File: src/rtl/seven_segment_display_arbiter.sv
// seven_segment_display_arbiter: round-robin owner of the shared 4-digit hex display with minimum dwell per grant
// Ports:
//   clk50m_i        system clock
//   rst_n_i         asynchronous active-low reset
//   req_i[2:0]      level-sensitive display requests, bit n = source n
//   data0_i..data2_i 16-bit hex words of sources 0..2
//   grant_o[2:0]    one-hot current owner, 0 when idle
//   owner_o[1:0]    index of current owner, 3 when idle
//   hex_data_bus_o  registered word for hex_to_seven_segments
module seven_segment_display_arbiter #(
    parameter int          CLK_FREQ_MHZ = 50,
    parameter int          DWELL_MS     = 500,
    parameter logic [15:0] IDLE_PATTERN = 16'h0000
) (
    input  logic        clk50m_i,
    input  logic        rst_n_i,
    input  logic [2:0]  req_i,
    input  logic [15:0] data0_i,
    input  logic [15:0] data1_i,
    input  logic [15:0] data2_i,
    output logic [2:0]  grant_o,
    output logic [1:0]  owner_o,
    output logic [15:0] hex_data_bus_o
);
    localparam int DWELL_CYCLES = CLK_FREQ_MHZ * 1000 * DWELL_MS;
    localparam int CW = $clog2(DWELL_CYCLES);
    localparam logic [CW-1:0] RELOAD = CW'(DWELL_CYCLES - 1);

    typedef enum logic {IDLE, OWN} state_t;

    state_t        state;
    logic [CW-1:0] cnt;
    logic [1:0]    last;
    logic [1:0]    s0, s1, s2, win;
    logic [15:0]   win_data, own_data;
    logic          decide;

    function automatic logic [1:0] inc3(input logic [1:0] v);
        return (v == 2'd2) ? 2'd0 : v + 2'd1;
    endfunction

    function automatic logic [15:0] pick(input logic [1:0] i, input logic [15:0] d0,
                                         input logic [15:0] d1, input logic [15:0] d2);
        return (i == 2'd0) ? d0 : (i == 2'd1) ? d1 : d2;
    endfunction

    // Search order last+1, last+2, last. While owning, last is the owner, so
    // the other sources are examined first and the owner itself only last.
    always_comb begin
        s0       = inc3(last);
        s1       = inc3(s0);
        s2       = inc3(s1);
        win      = req_i[s0] ? s0 : req_i[s1] ? s1 : s2;
        win_data = pick(win, data0_i, data1_i, data2_i);
        own_data = pick(last, data0_i, data1_i, data2_i);
        decide   = (state == IDLE) || (cnt == '0);
    end

    always_ff @(posedge clk50m_i or negedge rst_n_i) begin
        if (!rst_n_i) begin
            state          <= IDLE;
            cnt            <= '0;
            last           <= 2'd2;
            grant_o        <= 3'b000;
            owner_o        <= 2'd3;
            hex_data_bus_o <= IDLE_PATTERN;
        end else if (decide) begin
            if (|req_i) begin
                state          <= OWN;
                cnt            <= RELOAD;
                last           <= win;
                owner_o        <= win;
                grant_o        <= 3'b001 << win;
                hex_data_bus_o <= win_data;
            end else begin
                state          <= IDLE;
                cnt            <= '0;
                grant_o        <= 3'b000;
                owner_o        <= 2'd3;
                hex_data_bus_o <= IDLE_PATTERN;
            end
        end else begin
            cnt <= cnt - CW'(1);
            // A dropped owner request freezes the display until the dwell ends.
            if (req_i[last]) hex_data_bus_o <= own_data;
        end
    end
endmodule

File: config.mk
export PLATFORM = asap7
export DESIGN_NAME = seven_segment_display_arbiter
export DESIGN_NICKNAME = d
export VERILOG_FILES = /design/src/rtl/seven_segment_display_arbiter.sv
export SDC_FILE = /design/constraint.sdc
export NUM_CORES = 1
export LEC_CHECK = 0
export BUFFER_PORTS_ARGS = -buffer_cell BUFx2_ASAP7_75t_R
export CAP_MARGIN = 20
export CORE_MARGIN = 1
export CORE_UTILIZATION = 50
export CORNER = WC
export CTS_CLUSTER_SIZE = 14
export DETAILED_ROUTE_END_ITERATION = 12
export GPL_ROUTABILITY_DRIVEN = 0
export PLACE_DENSITY_LB_ADDON = 0.08
export SYNTH_ARGS = -nofsm -noshare
export SYNTH_HDL_FRONTEND = slang
export SYNTH_SLANG_ARGS = --single-unit
File: constraint.sdc
# times in ps, capacitances in fF
create_clock -name clk50m_i -period 580 [get_ports clk50m_i]
set_input_delay 58 -clock clk50m_i [delete_from_list [all_inputs] [get_ports clk50m_i]]
set_output_delay 58 -clock clk50m_i [all_outputs]
set_load 1 [all_outputs]
==> results.cfg, run 1 <==
[pwr]
leakagePower_nw = 592
power.density_nw_per_um2 = 4440
ir_worst_vdd_uv = 1620
p_total_mw = 0.266

[global_route]
grt_max_degree = 37
grt_use_total = 0.101
grt_pass1_vias = 4024
grt_pass1_wl_um = 1950
grt-ovfl-total = 0

[synthesis]
synth_xor_area_frac = 0.0522
synth_cell_type_count = 31
ys_ff_latch = 49
seq_area_frac_synth = 0.355
yosys.area_share.simple = 0.206
synth_comb_area_leader = compound AO/OA/AOI/OAI gates
syn_inst = 404
synth_compound_area_frac = 0.295
yosys_warnings = 1
syn_area_um2 = 52.3
synthAdderAreaFrac = 0
synth.avg_cell_area_um2 = 0.129

[setup_path]
path_class = flop to flop
regToRegSetupSlack_ps = 41
cp.required_ps = 675
critPathSlowestCell = DFFASRHQNx1
crit_buf_inv = 1
end_kind = flop
slowest_delay_ps = 134
cpLargestDelayFamily = compound AO/OA/AOI/OAI gates
arrival_ps = 633
cp_max_fo = 19
r2r_cells = 5
critPathLaunchType = flop
r2r-end = hex_data_bus_o[14]
crit_chain = INVx2, OR3x1, OAI21x1, AO21x1, AO32x1
r2r_start = last[1]

[timing]
fin_tns_setup_ps = 0
finalSetupViolCount = 0
hold_viol_final = 0
timing.final.crit_period_ps = 539
finalMaxSlewViolations = 0
maxSlewHeadroom = 0.332
finalCritPeriodShare = 0.929
fmax_ghz = 1.86
rsz0062_at_grt = no
clock_skew_ps = 10.2
worst_pin_slew_ps = 214

[detailed_routing]
drt-vias-per-instance = 7.50
dr.first_iter.drc_count = 115
vias = 4296
routed-wl-m4_um = 133
first_pass_iters = 4
routed_wl_um = 1240
wire_per_inst_um = 2.16
wl_m2_um = 462
wl_m3_um = 602
antenna_left = 0
drc = 0

[die]
rows = 37
die_h_um = 12.2
chipWidth_um = 12.2
initial_core_util = 0.515
die-area_um2 = 149
io_pins = 74
core_area_um2 = 101

[finish]
fin_cells = 573
antennaDiodeCount = 0
area_growth_pct = 14.6
drive_gt1_frac = 0.405
layout.nets = 551

[worst_hold_path]
hold_class = input pin to async pin

[placement]
post-dp-hpwl_um = 843
port_buffers = 73
place_inst = 564

[clock_tree]
clock_sinks = 49
clockBufferDepth = 2
numCtsBuffers = 5
insertion_delay_ps = 92
cts_root_buf = BUFx2
cts_tree = done
cts_max_level = 2
path_clk_slew_ps = 80
cts-resized-gates = 0

[run]
drv_cap = 0

[outcome]
status = finished, final reports clean
==> how the worst max path moves through the flow <==
stage,end,slack (ps),depth (start not counted),from
5_1_grt,hex_data_bus_o[14],30,5,last[1]
3_5_place_dp,hex_data_bus_o[3],59,5,last[1]
3_3_place_gp,hex_data_bus_o[11],67,5,last[1]
2_1_floorplan,hex_data_bus_o[10],114,8,last[1]
4_1_cts,hex_data_bus_o[14],51,5,last[1]
6_report,hex_data_bus_o[14],41,5,last[1]
==> cell usage in the layout, fill, tap and decap left out, types with 3 or more instances in the layout <==
| cell type | count |
|---|---|
| AND2x2 | 40 |
| AND3x1 | 27 |
| AND4x1 | 6 |
| AND5x1 | 4 |
| AND5x2 | 3 |
| AO21x1 | 83 |
| AO32x1 | 16 |
| AOI21x1 | 9 |
| BUFx2 | 86 |
| DFFASRHQNx1 | 49 |
| INVx1 | 24 |
| NAND2x1 | 5 |
| OA211x2 | 17 |
| OA21x2 | 25 |
| OR2x2 | 4 |
| OR3x1 | 19 |
| TIEHIx1 | 49 |
| XNOR2x2 | 16 |
==> cell families after synthesis <==
group	after synthesis
simple gates	112
xor+xnor	17
compound gates	155
flops	49
buf+inv	70
other cells	1
==> power by group <==
group | total (mW) | switching, mW | internal (mW)
sequential | 0.111 | 0.0158 | 0.0949
combinational | 0.116 | 0.0483 | 0.0671
clock | 0.0394 | 0.0293 | 0.0101
==> sequential cells by signal, indices dropped and copies added, names as in the netlist <==
name / count
owner_o: 2
grant_o: 3
cnt: 25
hex_data_bus_o: 16
last: 2
state: 1
==> cells in the mapped netlist <==
| master | count | area [um^2] |
|---|---|---|
| BUFx3 | 13 | 1.14 |
| AO32x1 | 16 | 1.87 |
| OAI21x1 | 1 | 0.117 |
| AND5x2 | 3 | 0.875 |
| AND5x1 | 4 | 0.467 |
| BUFx2 | 29 | 2.11 |
| AND4x1 | 6 | 0.612 |
| INVx1 | 25 | 1.09 |
| INVx2 | 1 | 0.0583 |
| AO21x2 | 1 | 0.102 |
| AND2x4 | 1 | 0.146 |
| NAND2x1 | 5 | 0.437 |
| TIEHIx1 | 1 | 0.0437 |
| OA211x2 | 17 | 1.98 |
| AND2x2 | 40 | 3.50 |
| AND3x1 | 27 | 2.36 |
| XOR2x2 | 1 | 0.160 |
| AOI211x1 | 1 | 0.175 |
| NOR2x1 | 1 | 0.0875 |
| AO21x1 | 83 | 7.26 |
| AOI22x1 | 2 | 0.292 |
| BUFx5 | 1 | 0.117 |
| OR4x1 | 1 | 0.102 |
| OA21x2 | 25 | 2.55 |
| DFFASRHQNx1 | 49 | 18.6 |
| OR2x2 | 4 | 0.350 |
| BUFx12f | 1 | 0.262 |
| OR3x1 | 19 | 1.66 |
| AOI21x1 | 9 | 1.05 |
| NAND2x2 | 1 | 0.146 |
| XNOR2x2 | 16 | 2.57 |
==> per-layer routing <==
layer | vias to the layer above | global-route usage | share of wire
M5 | 0 | 0.0265 | 0.031
M1 | 1567 | - | -
M3 | 318 | 0.200 | 0.49
M2 | 2363 | 0.242 | 0.37
M7 | - | 0 | 0
M4 | 48 | 0.0219 | 0.11
M6 | 0 | 0 | 0
==> cell type report <==
cell class | count | area [um^2]
inverters | 26 | 1.17
well taps | 74 | 2.16
clock inverters | 3 | 0.510
multi-input cells | 284 | 28.9
flip-flops and latches | 49 | 18.6
clock buffers | 5 | 0.365
fillers | 584 | 41.5
repair buffers | 83 | 6.11
tie cells | 49 | 2.14
==> through the flow <==
step                 util  hold WS [ps]  cell area (um^2)  setup slack, ps
global placement    0.581          84.9              58.9             67.5
finish              0.591          8.87              59.9             41.2
floorplan               -          15.2              54.4              114
detailed placement  0.581          86.2              58.9             59.3
CTS                 0.591          11.5              59.9             50.9
global route        0.591          6.76              59.9             29.8
==> what timing repair did <==
action,CTS,global route
setup buffers,0,0
hold endpoints to repair,24,0
hold buffers,1,0
(Power assumes the default switching activity.)
==> run 2, diff against run 1 <==
--- a/config.mk
+++ b/config.mk
@@ -7,10 +7,10 @@
 export LEC_CHECK = 0
 export BUFFER_PORTS_ARGS = -buffer_cell BUFx2_ASAP7_75t_R
 export CAP_MARGIN = 20
+export CORE_ASPECT_RATIO = 2
 export CORE_MARGIN = 1
 export CORE_UTILIZATION = 50
 export CORNER = WC
-export CTS_CLUSTER_SIZE = 14
 export DETAILED_ROUTE_END_ITERATION = 12
 export GPL_ROUTABILITY_DRIVEN = 0
 export PLACE_DENSITY_LB_ADDON = 0.08
==> constraint.sdc (replaced) <==
# times in ps, capacitances in fF
create_clock -name clk50m_i -period 580 [get_ports clk50m_i]
set_input_delay 0 -clock clk50m_i [delete_from_list [all_inputs] [get_ports clk50m_i]]
set_output_delay 0 -clock clk50m_i [all_outputs]
set_load 1 [all_outputs]
==> results.cfg, run 2 (synthesis results as in run 1) <==
[run]
drv_cap = 0

[finish]
layout.nets = 582
drive_gt1_frac = 0.440
top_regs = cnt x25, hex_data_bus_o x16, grant_o x3
top_register = cnt
area_growth_pct = 20.6
largest_reg_flops = 25
layout_commonest_cell = BUFx2
fillers = 642
antennaDiodeCount = 0
regArea_um2 = 18.6
final_cell_mix = BUFx2 (113), AO21x1 (83), DFFASRHQNx1 (49), TIEHIx1 (49), AND2x2 (40)
stdcell_area_um2 = 63.0
multiInputGateArea_um2 = 28.9

[timing]
timing.final.crit_period_ps = 551
hold_viol_final = 0
worst_pin_slew_ps = 202
finalMaxSlewViolations = 0
maxSlewHeadroom = 0.369
rsz0062_at_grt = no
finalCritPeriodShare = 0.951
finalSetupViolCount = 0
fmax_ghz = 1.81
fin_tns_setup_ps = 0
clock_skew_ps = 6.18

[clock_tree]
cts_root_buf = BUFx4
cts_setup_buffers = 0
numCtsBuffers = 5
cts_tree = done
path_clk_slew_ps = 41
insertion_delay_ps = 85
clockBufferDepth = 2
cts_max_level = 2
clock_sinks = 49

[die]
chipWidth_um = 9.23
core_area_um2 = 103
die_h_um = 16.5
rows = 53
io_pins = 74
die-area_um2 = 152
initial_core_util = 0.509

[pwr]
power.density_nw_per_um2 = 4360
ir_worst_vdd_uv = 1410
p_seq_frac = 0.406
pwr-share-comb = 0.432
power.switching_mw = 0.0911
pwr-share-clk = 0.162
swShare = 0.332
p_int_mw = 0.183
leakagePower_nw = 625

[detailed_routing]
routed_wl_um = 1240
dr.first_iter.drc_count = 83
vias = 4309
wire_per_inst_um = 1.95
antenna_left = 0
first_pass_iters = 4
drc = 0
drt-vias-per-instance = 6.78

[worst_hold_path]
hold_class = input pin to flop
min_from = data1_i[13]

[setup_path]
path_class = flop to flop
startpoint = last[1]
cp_max_fo = 17
arrival_ps = 630
critPathLaunchType = flop
end_kind = flop
r2r_start = last[1]
cp.required_ps = 659

[global_route]
grt_max_degree = 37
grt_pass1_wl_um = 1960
grt-ovfl-total = 0
grt_pass1_vias = 4182
grt_use_total = 0.100

[placement]
post-dp-hpwl_um = 920
postPlaceCellArea_um2 = 59.9
port_buffers = 73

[outcome]
status = finished, final reports clean
-- run 2: stage by stage --
stage / setup WS, ps / instances / utilization / power, mW / hold WS [ps]
after floorplan: 114 / 452 / - / 0.211 / -42.8
after global placement: 50.5 / 597 / 0.583 / 0.227 / 37.5
after detailed placement: 41.3 / 597 / 0.583 / 0.229 / 38.2
after CTS: 35.2 / 632 / 0.610 / 0.275 / 0.202
after global routing: 13.3 / 636 / 0.613 / 0.284 / 0.875
final: 28.6 / 636 / 0.613 / 0.275 / 2.77
-- run 2: worst paths after layout --
path,endpoint,slack [ps],cells after the start
max,hex_data_bus_o[4],29,5
min,hex_data_bus_o[13],3,4
max reg2reg,hex_data_bus_o[4],29,5
min reg2reg,owner_o[0],86,1
max in group asynchronous,owner_o[1],484,4
min in group asynchronous,cnt[6],8,4
-- run 2: routing by layer --
| layer | up-vias | wire length [um] | GRT usage |
|---|---|---|---|
| M1 | 1629 | - | - |
| M2 | 2370 | 371 | 0.177 |
| M3 | 254 | 721 | 0.250 |
| M4 | 56 | 92 | 0.0186 |
| M5 | 0 | 54 | 0.0350 |
| M6 | 0 | 0 | 0 |
| M7 | - | 0 | 0 |
-- run 2: repair_timing --
item | CTS | global route
gates resized for setup | 0 | 0
hold buffers | 27 | 4
endpoints found under the hold margin | 39 | 4
-- run 2: area by class of cell --
class                      count  area share
clock inverter                 2     0.00231
timing repair buffer         114       0.132
tie                           49      0.0340
clock buffer                   6      0.0113
multi-input combinational    284       0.458
tap                          106      0.0490
inverter                      26      0.0185
sequential                    49       0.295
-- run 2: critical path: stages (launching register included) --
cell and delay (ps):
DFFASRHQNx1 166, INVx2 63, OR3x1 100, OAI21x1 109
AO21x1 56, AO32x1 46
-- run 2: power by group through the flow --
stage          Clock [mW]  Combinational, mW  Sequential [mW]
3_5_place_dp            0              0.115            0.114
5_1_grt            0.0472              0.124            0.113
3_3_place_gp            0              0.114            0.113
4_1_cts            0.0454              0.118            0.111
6_report           0.0446              0.119            0.111
2_1_floorplan           0              0.101            0.111
